File: src/rtl/demux_gate_pkg.sv
`default_nettype none
// ============================================================================
// Module   : demux_gate_pkg
// Brief    : Shared types, op encodings and helpers for the demux gate arbiter.
// Revision : 1.0
// ============================================================================
package demux_gate_pkg;

    localparam logic OP_NOR  = 1'b0;
    localparam logic OP_NAND = 1'b1;
    localparam int   MAX_REQ = 8;

    typedef enum logic [1:0] {
        IDLE    = 2'd0,
        SETTLE  = 2'd1,
        RESPOND = 2'd2
    } state_t;

    // 1:2 demux primitive: bit 0 carries d when s=0, bit 1 carries d when s=1.
    function automatic logic [1:0] demux_1to2(input logic d, input logic s);
        return {d & s, d & ~s};
    endfunction

    // First set bit at or above ptr, wrapping at num. Descending scan so the
    // smallest offset from ptr is the last (winning) assignment.
    function automatic logic [2:0] rr_pick(input logic [MAX_REQ-1:0] req,
                                           input logic [2:0]         ptr,
                                           input int                 num);
        logic [2:0] pick;
        int         idx;
        pick = 3'd0;
        for (int i = MAX_REQ - 1; i >= 0; i--) begin
            if (i < num) begin
                idx = (int'(ptr) + i) % num;
                if (req[idx[2:0]]) begin
                    pick = idx[2:0];
                end
            end
        end
        return pick;
    endfunction

endpackage
`default_nettype wire

File: src/rtl/demux_universal_gate.sv
`default_nettype none
// ============================================================================
// Module   : demux_universal_gate
// Brief    : Combinational NOR/NAND gate built only from 1:2 demux primitives.
// Revision : 1.0
// ============================================================================
module demux_universal_gate
    import demux_gate_pkg::*;
(
    input  logic a,
    input  logic b,
    input  logic op,
    output logic y
);

    logic [1:0] w_inv_a;
    logic [1:0] w_and;
    logic [1:0] w_nand;
    logic [1:0] w_nor;
    logic [1:0] w_sel_nor;
    logic [1:0] w_sel_nand;
    logic       w_unused_legs;

    // A constant-1 data input turns a demux leg into an inverter of its select.
    assign w_inv_a    = demux_1to2(1'b1, a);
    assign w_and      = demux_1to2(a, b);
    assign w_nand     = demux_1to2(1'b1, w_and[1]);
    assign w_nor      = demux_1to2(w_inv_a[0], b);
    assign w_sel_nor  = demux_1to2(w_nor[0], op);
    assign w_sel_nand = demux_1to2(w_nand[0], op);

    assign y = w_sel_nor[0] | w_sel_nand[1];

    assign w_unused_legs = ^{w_inv_a[1], w_and[0], w_nand[1], w_nor[1],
                             w_sel_nor[1], w_sel_nand[0]};

endmodule
`default_nettype wire

File: src/rtl/demux_gate_arbiter.sv
`default_nettype none
// ============================================================================
// Module   : demux_gate_arbiter
// Brief    : Round-robin arbiter sharing one demux universal gate between
//            NUM_REQ requesters. Optional DEMUX_GATE_XCHK_EN adds xchk_err.
// Revision : 1.0
// ============================================================================
module demux_gate_arbiter
    import demux_gate_pkg::*;
#(
    parameter int NUM_REQ       = 4,
    parameter int SETTLE_CYCLES = 1,
    parameter int ID_W          = $clog2(NUM_REQ)
)
(
    input  logic               clk,
    input  logic               rst_n,
    input  logic [NUM_REQ-1:0] req,
    input  logic [NUM_REQ-1:0] op,
    input  logic [NUM_REQ-1:0] a_in,
    input  logic [NUM_REQ-1:0] b_in,
    output logic [NUM_REQ-1:0] ack,
    output logic               result,
    output logic               busy,
    output logic [ID_W-1:0]    gnt_id
`ifdef DEMUX_GATE_XCHK_EN
    ,
    output logic               xchk_err
`endif
);

    localparam int               c_CNT_W    = (SETTLE_CYCLES > 1) ? $clog2(SETTLE_CYCLES) : 1;
    localparam logic [c_CNT_W-1:0] c_CNT_INIT = c_CNT_W'(SETTLE_CYCLES - 1);

    state_t               r_state;
    state_t               w_state_nxt;
    logic [ID_W-1:0]      r_ptr;
    logic [ID_W-1:0]      r_gnt;
    logic [c_CNT_W-1:0]   r_cnt;
    logic                 r_a;
    logic                 r_b;
    logic                 r_op;
    logic                 r_result;

    logic                 w_gate_y;
    logic [NUM_REQ-1:0]   w_req_eff;
    logic [ID_W-1:0]      w_gnt_inc;
    logic [ID_W-1:0]      w_ptr_arb;
    logic [2:0]           w_pick_full;
    logic [ID_W-1:0]      w_pick;
    logic                 w_arb_state;
    logic                 w_grant;
    logic                 w_capture;
    logic                 w_unused_pick;

    // In RESPOND the requester being acked is masked and the pointer has
    // already moved past it, so arbitration here sees the post-service view.
    assign w_gnt_inc   = (r_gnt == ID_W'(NUM_REQ - 1)) ? '0 : r_gnt + 1'b1;
    assign w_arb_state = (r_state == IDLE) || (r_state == RESPOND);
    assign w_req_eff   = (r_state == RESPOND) ? (req & ~ack) : req;
    assign w_ptr_arb   = (r_state == RESPOND) ? w_gnt_inc : r_ptr;
    assign w_pick_full = rr_pick(MAX_REQ'(w_req_eff), 3'(w_ptr_arb), NUM_REQ);
    assign w_pick      = w_pick_full[ID_W-1:0];
    assign w_grant     = w_arb_state && (|w_req_eff);
    assign w_capture   = (r_state == SETTLE) && (r_cnt == '0);

    assign w_unused_pick = ^w_pick_full;

    demux_universal_gate u_gate (
        .a  (r_a),
        .b  (r_b),
        .op (r_op),
        .y  (w_gate_y)
    );

    always_ff @(posedge clk or negedge rst_n) begin
        if (!rst_n) begin
            r_state <= IDLE;
        end else begin
            r_state <= w_state_nxt;
        end
    end

    always_comb begin
        w_state_nxt = r_state;
        ack         = '0;
        busy        = (r_state != IDLE);
        case (r_state)
            IDLE: begin
                if (w_grant) begin
                    w_state_nxt = SETTLE;
                end
            end
            SETTLE: begin
                if (w_capture) begin
                    w_state_nxt = RESPOND;
                end
            end
            RESPOND: begin
                ack[r_gnt]  = 1'b1;
                w_state_nxt = w_grant ? SETTLE : IDLE;
            end
            default: begin
                w_state_nxt = IDLE;
            end
        endcase
    end

    always_ff @(posedge clk or negedge rst_n) begin
        if (!rst_n) begin
            r_ptr    <= '0;
            r_gnt    <= '0;
            r_cnt    <= '0;
            r_a      <= 1'b0;
            r_b      <= 1'b0;
            r_op     <= OP_NOR;
            r_result <= 1'b0;
        end else begin
            if (w_grant) begin
                r_a   <= a_in[w_pick];
                r_b   <= b_in[w_pick];
                r_op  <= op[w_pick];
                r_gnt <= w_pick;
                r_cnt <= c_CNT_INIT;
            end else if ((r_state == SETTLE) && (r_cnt != '0)) begin
                r_cnt <= r_cnt - 1'b1;
            end
            if (w_capture) begin
                r_result <= w_gate_y;
            end
            if (r_state == RESPOND) begin
                r_ptr <= w_gnt_inc;
            end
        end
    end

    assign result = r_result;
    assign gnt_id = r_gnt;

`ifdef DEMUX_GATE_XCHK_EN
    logic r_xchk_err;
    logic w_ref_y;

    assign w_ref_y = (r_op == OP_NAND) ? ~(r_a & r_b) : ~(r_a | r_b);

    always_ff @(posedge clk or negedge rst_n) begin
        if (!rst_n) begin
            r_xchk_err <= 1'b0;
        end else if (w_capture && (w_gate_y != w_ref_y)) begin
            r_xchk_err <= 1'b1;
        end
    end

    assign xchk_err = r_xchk_err;
`endif

endmodule
`default_nettype wire
File: config.mk
export PLATFORM = asap7
export DESIGN_NAME = demux_gate_arbiter
export DESIGN_NICKNAME = d
export VERILOG_FILES = /design/src/rtl/demux_gate_pkg.sv /design/src/rtl/demux_universal_gate.sv /design/src/rtl/demux_gate_arbiter.sv
export SDC_FILE = /design/constraint.sdc
export NUM_CORES = 1
export LEC_CHECK = 0
export BUFFER_PORTS_ARGS = -buffer_cell BUFx2_ASAP7_75t_R
export CAP_MARGIN = 20
export CORE_MARGIN = 1
export CORE_UTILIZATION = 35
export CORNER = WC
export CTS_CLUSTER_SIZE = 12
export DETAILED_ROUTE_END_ITERATION = 10
export SKIP_LAST_GASP = 1
export SYNTH_ARGS = -nofsm -noshare
export SYNTH_HDL_FRONTEND = slang
export SYNTH_HIERARCHICAL = 1
export SYNTH_MINIMUM_KEEP_SIZE = 0
export SYNTH_SLANG_ARGS = --single-unit
File: constraint.sdc
# times in ps, capacitances in fF
create_clock -name clk -period 1555 [get_ports clk]
set_clock_uncertainty 5 [all_clocks]
set_input_delay 155.5 -clock clk [delete_from_list [all_inputs] [get_ports clk]]
set_output_delay 155.5 -clock clk [all_outputs]
set_load 1 [all_outputs]
File: asap7_excerpts/config.mk
# From asap7/config.mk (excerpt)
# The design's config.mk overrides what is set with ?=.
export DONT_USE_CELLS          = *x1p*_ASAP7* *xp*_ASAP7*
export DONT_USE_CELLS          += SDF* ICG*
export IO_PLACER_H             ?= M4
export IO_PLACER_V             ?= M5
export MIN_ROUTING_LAYER       ?= M2
export MIN_CLK_ROUTING_LAYER   ?= M4
export MAX_ROUTING_LAYER       ?= M7
File: asap7_excerpts/tech.lef
# From asap7/lef/asap7_tech_1x_201209.lef (excerpt)
LAYER M2
  TYPE ROUTING ;
  DIRECTION HORIZONTAL ;
  WIDTH 0.018 ;
  PITCH 0.045 0.036 ;
END M2
LAYER M3
  TYPE ROUTING ;
  DIRECTION VERTICAL ;
  PITCH 0.036 ;
  WIDTH 0.018 ;
END M3
LAYER M4
  TYPE ROUTING ;
  DIRECTION HORIZONTAL ;
  PITCH 0.048 ;
  WIDTH 0.024 ;
END M4
LAYER M5
  TYPE ROUTING ;
  DIRECTION VERTICAL ;
  PITCH 0.048 ;
  WIDTH 0.024 ;
END M5
LAYER M6
  TYPE ROUTING ;
  DIRECTION HORIZONTAL ;
  PITCH 0.064 ;
  WIDTH 0.032 ;
END M6
LAYER M7
  TYPE ROUTING ;
  DIRECTION VERTICAL ;
  PITCH 0.064 ;
  WIDTH 0.032 ;
  TYPE ROUTING ;
  DIRECTION VERTICAL ;
END M7
# From asap7/lef/asap7sc7p5t_28_R_1x_220121a.lef (excerpt)
SITE asap7sc7p5t
  CLASS CORE ;
  SIZE 0.054 BY 0.270 ;
END asap7sc7p5t
File: asap7_excerpts/setRC.tcl
# From asap7/setRC.tcl (excerpt)
# kohm/um and fF/um, for estimates until the routed wires are extracted.
set_layer_rc -layer M2 -resistance 4.62311E-02 -capacitance 1.84542E-01
set_layer_rc -layer M3 -resistance 3.63251E-02 -capacitance 1.53955E-01
set_layer_rc -layer M4 -resistance 2.03083E-02 -capacitance 1.89434E-01
set_layer_rc -layer M5 -resistance 1.93005E-02 -capacitance 1.71593E-01
set_layer_rc -layer M6 -resistance 1.18619E-02 -capacitance 1.76146E-01
set_layer_rc -layer M7 -resistance 1.25311E-02 -capacitance 1.47030E-01
set_wire_rc -signal -resistance 3.23151E-02 -capacitance 1.73323E-01
set_wire_rc -clock -resistance 5.13971E-02 -capacitance 1.44549E-01
File: asap7_excerpts/cells.lib
/* Parts of the Liberty data used for synthesis and timing (excerpt, values as in the source).
   Cells: for some kinds of gate, the type with the most instances after synthesis. Some cells of
   the worst setup path after layout are included. Delay tables are given for some arcs of that
   path, cut to the rows and columns near its slews and loads. Of an arc's conditions, only those
   that set its delay on the path are kept. Units and nominal conditions, the same in each file, are
   given once. Everything else is left out. */
/* asap7/lib/NLDM/asap7sc7p5t_AO_RVT_SS_nldm_211120.lib.gz */
library (asap7sc7p5t_AO_RVT_SS_nldm_211120) {
  delay_model : table_lookup;
  capacitive_load_unit (1,ff);
  leakage_power_unit : "1pW";
  time_unit : "1ps";
  voltage_unit : "1V";
  input_threshold_pct_fall : 50;
  input_threshold_pct_rise : 50;
  nom_temperature : 100;
  nom_voltage : 0.63;
  output_threshold_pct_fall : 50;
  output_threshold_pct_rise : 50;
  slew_lower_threshold_pct_fall : 10;
  slew_lower_threshold_pct_rise : 10;
  slew_upper_threshold_pct_fall : 90;
  slew_upper_threshold_pct_rise : 90;
  operating_conditions (PVT_0P63V_100C) {
    process : 1;
    temperature : 100;
    voltage : 0.63;
  }
  lu_table_template (delay_template_7x7_x1) {
    variable_1 : input_net_transition;
    variable_2 : total_output_net_capacitance;
  }
  cell (AO221x1_ASAP7_75t_R) {
    area : 0.1458;
    pin (Y) {
      direction : output;
      function : "(A1 * A2) + (B1 * B2) + (C)";
      timing () {
        related_pin : "B1";
        timing_sense : positive_unate;
        timing_type : combinational;
        when : "(A1 * !A2 * B2 * !C)";
        cell_fall (delay_template_7x7_x1) {
          index_1 ("40, 80");
          index_2 ("0.72, 1.44");
          values ( \
            "50.1474, 55.6475", \
            "59.4056, 65.0639" \
          );
        }
      }
    }
    pin (A1) {
      direction : input;
      capacitance : 0.437155;
    }
    pin (A2) {
      direction : input;
      capacitance : 0.404668;
    }
    pin (B1) {
      direction : input;
      capacitance : 0.483656;
    }
    pin (B2) {
      direction : input;
      capacitance : 0.451061;
    }
    pin (C) {
      direction : input;
      capacitance : 0.447895;
    }
  }
  cell (AOI221x1_ASAP7_75t_R) {
    area : 0.20412;
    pin (Y) {
      direction : output;
      function : "(!A1 * !B1 * !C) + (!A1 * !B2 * !C) + (!A2 * !B1 * !C) + (!A2 * !B2 * !C)";
      timing () {
        related_pin : "A1";
        timing_sense : negative_unate;
        timing_type : combinational;
        when : "(A2 * B1 * !B2 * !C)";
        cell_rise (delay_template_7x7_x1) {
          index_1 ("5, 10, 20");
          index_2 ("5.76, 11.52");
          values ( \
            "68.712, 123.201", \
            "70.2276, 124.761", \
            "72.6067, 127.18" \
          );
        }
      }
    }
    pin (A1) {
      direction : input;
      capacitance : 0.820883;
    }
    pin (A2) {
      direction : input;
      capacitance : 0.775728;
    }
    pin (B1) {
      direction : input;
      capacitance : 0.822134;
    }
    pin (B2) {
      direction : input;
      capacitance : 0.782233;
    }
    pin (C) {
      direction : input;
      capacitance : 0.816621;
    }
  }
}
/* asap7/lib/NLDM/asap7sc7p5t_INVBUF_RVT_SS_nldm_220122.lib.gz */
library (asap7sc7p5t_INVBUF_RVT_SS_nldm_211120) {
  lu_table_template (delay_template_7x7_x1) {
    variable_1 : input_net_transition;
    variable_2 : total_output_net_capacitance;
  }
  cell (INVx1_ASAP7_75t_R) {
    area : 0.04374;
    leakage_power () {
      value : 707.158;
    }
    pin (Y) {
      direction : output;
      function : "!A";
    }
    pin (A) {
      direction : input;
      capacitance : 0.578766;
    }
  }
  cell (INVx2_ASAP7_75t_R) {
    area : 0.05832;
    pin (Y) {
      direction : output;
      function : "!A";
      timing () {
        related_pin : "A";
        timing_sense : negative_unate;
        timing_type : combinational;
        cell_fall (delay_template_7x7_x1) {
          index_1 ("40, 80, 160, 320");
          index_2 ("5.76, 11.52");
          values ( \
            "31.5101, 45.5291", \
            "43.3065, 60.842", \
            "59.2652, 84.1483", \
            "81.2322, 115.708" \
          );
        }
      }
    }
    pin (A) {
      direction : input;
      capacitance : 1.10936;
    }
  }
}
/* asap7/lib/NLDM/asap7sc7p5t_OA_RVT_SS_nldm_211120.lib.gz */
library (asap7sc7p5t_OA_RVT_SS_nldm_211120) {
  lu_table_template (delay_template_7x7_x1) {
    variable_1 : input_net_transition;
    variable_2 : total_output_net_capacitance;
  }
  cell (OA211x2_ASAP7_75t_R) {
    area : 0.11664;
    leakage_power () {
      value : 2244.72;
    }
    pin (Y) {
      direction : output;
      function : "(A1 * B * C) + (A2 * B * C)";
      timing () {
        related_pin : "A1";
        timing_sense : positive_unate;
        timing_type : combinational;
        cell_fall (delay_template_7x7_x1) {
          index_1 ("40, 80, 160");
          index_2 ("1.44, 2.88");
          values ( \
            "56.8861, 62.9885", \
            "65.9658, 72.1268", \
            "79.7234, 86.2773" \
          );
        }
      }
    }
    pin (A1) {
      direction : input;
      capacitance : 0.452518;
    }
    pin (A2) {
      direction : input;
      capacitance : 0.481403;
    }
    pin (B) {
      direction : input;
      capacitance : 0.364942;
    }
    pin (C) {
      direction : input;
      capacitance : 0.375156;
    }
  }
}
/* asap7/lib/NLDM/asap7sc7p5t_SEQ_RVT_SS_nldm_220123.lib */
library (asap7sc7p5t_SEQ_RVT_SS_nldm_220123) {
  lu_table_template (delay_template_7x7) {
    variable_1 : input_net_transition;
    variable_2 : total_output_net_capacitance;
  }
  cell (DFFASRHQNx1_ASAP7_75t_R) {
    area : 0.37908;
    leakage_power () {
      value : 4004.39;
    }
    pin (QN) {
      direction : output;
      function : "IQN";
      timing () {
        related_pin : "CLK";
        timing_sense : non_unate;
        timing_type : rising_edge;
        cell_rise (delay_template_7x7) {
          index_1 ("20, 40, 80");
          index_2 ("5.76, 11.52");
          values ( \
            "124.919, 163.711", \
            "131.846, 170.7", \
            "142.748, 181.592" \
          );
        }
      }
    }
    pin (CLK) {
      direction : input;
      capacitance : 0.433982;
    }
    pin (D) {
      direction : input;
      capacitance : 0.527811;
    }
    pin (RESETN) {
      direction : input;
      capacitance : 0.704025;
    }
    pin (SETN) {
      direction : input;
      capacitance : 1.02641;
    }
    ff (IQN,IQNN) {
      clear : "!SETN";
      clocked_on : "CLK";
      next_state : "!D";
      preset : "!RESETN";
    }
  }
}
/* asap7/lib/NLDM/asap7sc7p5t_SIMPLE_RVT_SS_nldm_211120.lib.gz */
library (asap7sc7p5t_SIMPLE_RVT_SS_nldm_211120) {
  lu_table_template (delay_template_7x7_x1) {
    variable_1 : input_net_transition;
    variable_2 : total_output_net_capacitance;
  }
  cell (NAND2x1_ASAP7_75t_R) {
    area : 0.08748;
    leakage_power () {
      value : 1019.9;
    }
    pin (Y) {
      direction : output;
      function : "(!A) + (!B)";
    }
    pin (A) {
      direction : input;
      capacitance : 0.924899;
    }
    pin (B) {
      direction : input;
      capacitance : 0.924444;
    }
  }
  cell (NOR3x2_ASAP7_75t_R) {
    area : 0.2916;
    pin (Y) {
      direction : output;
      function : "(!A * !B * !C)";
      timing () {
        related_pin : "B";
        timing_sense : negative_unate;
        timing_type : combinational;
        cell_fall (delay_template_7x7_x1) {
          index_1 ("40, 80, 160, 320");
          index_2 ("2.88, 5.76");
          values ( \
            "30.9461, 38.4851", \
            "42.3594, 52.1988", \
            "58.9072, 72.1211", \
            "83.6624, 101.836" \
          );
        }
      }
    }
    pin (A) {
      direction : input;
      capacitance : 2.50344;
    }
    pin (B) {
      direction : input;
      capacitance : 2.43679;
    }
    pin (C) {
      direction : input;
      capacitance : 2.24021;
    }
  }
  cell (OR2x2_ASAP7_75t_R) {
    area : 0.08748;
    pin (Y) {
      direction : output;
      function : "(A) + (B)";
      timing () {
        related_pin : "B";
        timing_sense : positive_unate;
        timing_type : combinational;
        cell_fall (delay_template_7x7_x1) {
          index_1 ("40, 80, 160");
          index_2 ("1.44, 2.88, 5.76");
          values ( \
            "45.0362, 50.2291, 58.7949", \
            "54.9314, 60.3567, 69.2034", \
            "68.0099, 73.7412, 82.8681" \
          );
        }
      }
    }
    pin (A) {
      direction : input;
      capacitance : 0.473034;
    }
    pin (B) {
      direction : input;
      capacitance : 0.486821;
    }
  }
}
Cells and area after synthesis, for the excerpt's cell types
- cells by type (cell ; number ; area (um2)):
    DFFASRHQNx1 ; 11 ; 4.170
    INVx1 ; 11 ; 0.481
    NAND2x1 ; 9 ; 0.787
    OA211x2 ; 7 ; 0.816
    OR2x2 ; 6 ; 0.525
    INVx2 ; 4 ; 0.233
    AO221x1 ; 3 ; 0.437
    AOI221x1 ; 2 ; 0.408
    NOR3x2 ; 1 ; 0.292
    types not in the excerpt (28) ; 69 ; 8.034
    total ; 123 ; 16.184

Slew, load and delay along the final worst setup path
Extracted parasitics: loads include the wires, and delays are computed at the effective capacitance, not at the whole load.
- path kind: register to register
- launch clock arrival: 57.6 ps
- arc by arc (cell ; arc ; edge in and out ; input wire delay (ps) ; input slew (ps) ; fanout ; load capacitance (fF) ; cell delay (ps) ; arrival at the output (ps)):
    DFFASRHQNx1 ; CLK to QN ; rise to rise ; 0.0 ; 30.5 ; 12 ; 9.37 ; 152.2 ; 209.8
    INVx2 ; A to Y ; rise to fall ; 1.2 ; 156.6 ; 11 ; 7.35 ; 64.8 ; 275.8
    OA211x2 ; A1 to Y ; fall to fall ; 1.4 ; 76.6 ; 1 ; 0.60 ; 61.6 ; 338.8
    OR4x1 ; B to Y ; fall to fall ; 0.0 ; 21.6 ; 4 ; 3.25 ; 75.0 ; 413.8
    OR2x2 ; B to Y ; fall to fall ; 0.3 ; 49.0 ; 2 ; 1.38 ; 47.0 ; 461.2
    AOI221x1 ; A1 to Y ; fall to rise ; 0.1 ; 17.7 ; 5 ; 5.91 ; 73.2 ; 534.5
    NOR3x2 ; B to Y ; rise to fall ; 0.5 ; 141.5 ; 7 ; 5.60 ; 66.6 ; 601.5
    AO221x1 ; B1 to Y ; fall to fall ; 0.6 ; 66.6 ; 1 ; 0.45 ; 54.2 ; 656.3
    OA211x2 ; C to Y ; fall to fall ; 0.0 ; 17.0 ; 1 ; 0.71 ; 56.1 ; 712.4
- data arrival time: 712.5 ps
- required time: 1600.5 ps
- path slack: 888.0 ps

==> impl_results.md <==
* TritonCTS clock tree: done
* Post-CTS Setup Bufs at 0
* Total inserted antenna cells at 0
* CTS buffer count at 3
* DIE AREA at 77.4 um^2
* Final Setup Violations at 0
* XOR/XNOR Fraction of Synth Area at 0.0207
* PostCTS Resize Cnt at 0
* Fraction of layout cells with a size suffix above 1 at 0.464
* PD cells at around 4000 nW/um^2
* Clock share of power at 0.054
* Total gr overflow at 0
* Total GRT Usage at 0.0531
* Max-slew violations at 0
* Vias in the first global route at roughly 1200
* Post-synth cell types at 37
* Residual DRC at 0
* Type of origin of the critical path: flop
* Status: finished clean
* ANT nets after route at 0
* Final Hold Fails at 0
* Fraction of the mapped netlist area in compound gates at 0.362
* Starting Density at 0.370
* Crit path max fanout at 12
* Clk root buf: BUFx2
* Die Span X at about 8.8 um
* Simple-gate portion of the synthesized area at 0.234
* Top-area cell type share of the netlist area at 0.258
* Fin cells at 201
* Int Pwr at 41.0 uW
* Num ports at 26
* CP required at 1600 ps
* FMAX at 1500 MHz
* Avg Cell Area, Syn at 0.132 um^2
* GP Congestion at 0.478
* Reported max-cap violation count at 0
* Adder-cell share of the synthesized area at 0.00811
* Worst VDD drop at 0.656 mV
* Detail Placement HPWL at 264 um
* Comb power frac at 0.727
* # rows at 24
* YS warnings at 33
* Worst Hold Class: reg2reg
* Min Tclk post-route at 667 ps
* Placed cells at 197
* Net Sw Power at approximately 35 uW
* Pleak at 0.170 uW
* Slew HR at 0.503
* Die Ht at around 9 um
* Core area at 43.7 um^2
* Worst EP arrival at about 700 ps
* WHS Path Cells at 1
* Worst-Margin Slew at 159 ps
* Initial DRC Count at 38
* Port bufs at 25
* Largest family of logic cells by synthesized area: compound AO/OA/AOI/OAI gates
* Vias per cell at 6.17
* Synth area leaders: DFFASRHQNx1 (26%), AO211x2 (5.8%), OA31x2 (5.4%), OA211x2 (5.0%), NAND2x1 (4.9%)
* Hold buffer count at CTS at 0
* Post-Syn Area at 16.2 um^2
* Via Count at 1240
* H-tree Lvls at 1
* Most frequent cells in the layout: BUFx2 (29), INVx1 (11), DFFASRHQNx1 (11), TIEHIx1 (11), NAND2x1 (9)
* Crit end category: flop
* Synth Instances at 123
* Yosys top cell by area: DFFASRHQNx1
* Area Overhead vs Synth at 18.8%
* Sequential share of power at 0.219
* First-pass GRT wire length at 538 um
* Final Worst Setup Slack at about 890 ps
* DRT Pass-1 Iters at 3
* Post-Route WL at 319 um
* Largest net degree at the start of global routing at 14
* CTS Sinks at 11
* Synth Register Bits at 11
* Wire per inst at 1.59 um
* Worst Path Class, Setup: reg2reg
* Clk slew on worst S/H paths at 30 ps
* Place WS at 896 ps
* RSZ-0062 raised after global routing: false
* Worst skew pair latency at around 58 ps
* Sw frac at 0.458
* Reg2reg path depth at 8
* Setup TNS at 0 ps
* Sequential-to-total area share from yosys stat at 0.258
* Most common cell after layout, fill and taps aside: BUFx2
* Final period util at 0.429
* Post-route core utilization at 0.440
* Max Buffers Root-to-Sink at 2
* Nets at around 170
[metal layers]
metal,global-route usage,up-vias,wire [um]
M7,0,-,0
M6,0,0,0
M5,0.0320,0,26
M4,0.0113,23,27
M3,0.0965,68,147
M2,0.121,659,118
M1,-,490,-
[synth_stat cells (all sizes together)]
cell type / instances
AO221: 3
AND4: 5
OA22: 1
OR4: 5
INV: 18
BUF: 9
NAND2: 9
OA31: 4
OA211: 7
AOI22: 1
NOR2: 4
AO211: 4
AO32: 1
OR3: 2
AOI221: 2
AND3: 3
XNOR2: 2
TIEHI: 1
AOI211: 1
OR2: 6
AO22: 1
MAJ: 1
OAI21: 3
AND2: 3
OA21: 6
AO21: 8
DFFASRHQN: 11
AND5: 1
NOR3: 1
[per-stage QoR]
stage          instance area, um^2  hold WS [ps]  power [uW]
2_1_floorplan                 16.6          81.2        70.8
3_3_place_gp                  18.9          87.9        71.7
3_5_place_dp                  18.9          88.0        72.2
4_1_cts                       19.2          87.7        76.3
5_1_grt                       19.2          87.6        79.6
6_report                      19.2          87.1        76.0
[path summary, 6_finish.rpt]
kind | startpoint | slack, ps | to
worst max-delay path | r_state[0] | 888 | r_a
worst min-delay path | r_cnt | 87 | r_cnt
worst max register to register | r_state[0] | 888 | r_a
worst min register to register | r_cnt | 87 | r_cnt
max in group asynchronous | rst_n | 1431 | r_op
min in group asynchronous | rst_n | 90 | r_state[1]
[registers in the layout (all words and copies together) (netlist names)]
name / cells
r_state: 2
gnt_id: 2
r_cnt: 1
r_a: 1
r_b: 1
r_ptr: 2
r_op: 1
result: 1
[layout make-up]
| type | instances | area (um^2) |
|---|---|---|
| fill | 233 | 24.5 |
| clock buffer | 4 | 0.292 |
| sequential | 11 | 4.17 |
| multi-input combinational | 84 | 10.1 |
| tap | 48 | 1.40 |
| tie | 11 | 0.481 |
| timing repair buffer | 25 | 1.82 |
| inverter | 18 | 0.948 |
[worst max-delay path: stages (launching register included)]
cell and delay, ps:
DFFASRHQNx1 152, INVx2 65, OA211x2 62, OR4x1 75, OR2x2 47, AOI221x1 73, NOR3x2 67, AO221x1 54
OA211x2 56
[power groups by stage]
stage          Clock (uW)  Combinational [uW]  Sequential, uW
5_1_grt              4.37                58.2            17.0
3_5_place_dp            0                55.4            16.8
4_1_cts              4.12                55.5            16.7
3_3_place_gp            0                54.9            16.7
2_1_floorplan           0                56.2            14.6
6_report             4.08                55.3            16.6
[cells by family (layout without fill, tap and decap cells)]
family / after synthesis / count (layout)
flops: 11 / 11
simple gates: 39 / 39
compound gates: 42 / 42
buf+inv: 27 / 47
fa+ha+maj: 1 / 1
other cells: 1 / 11
xor+xnor: 2 / 2
(Power assumes the default switching activity.)
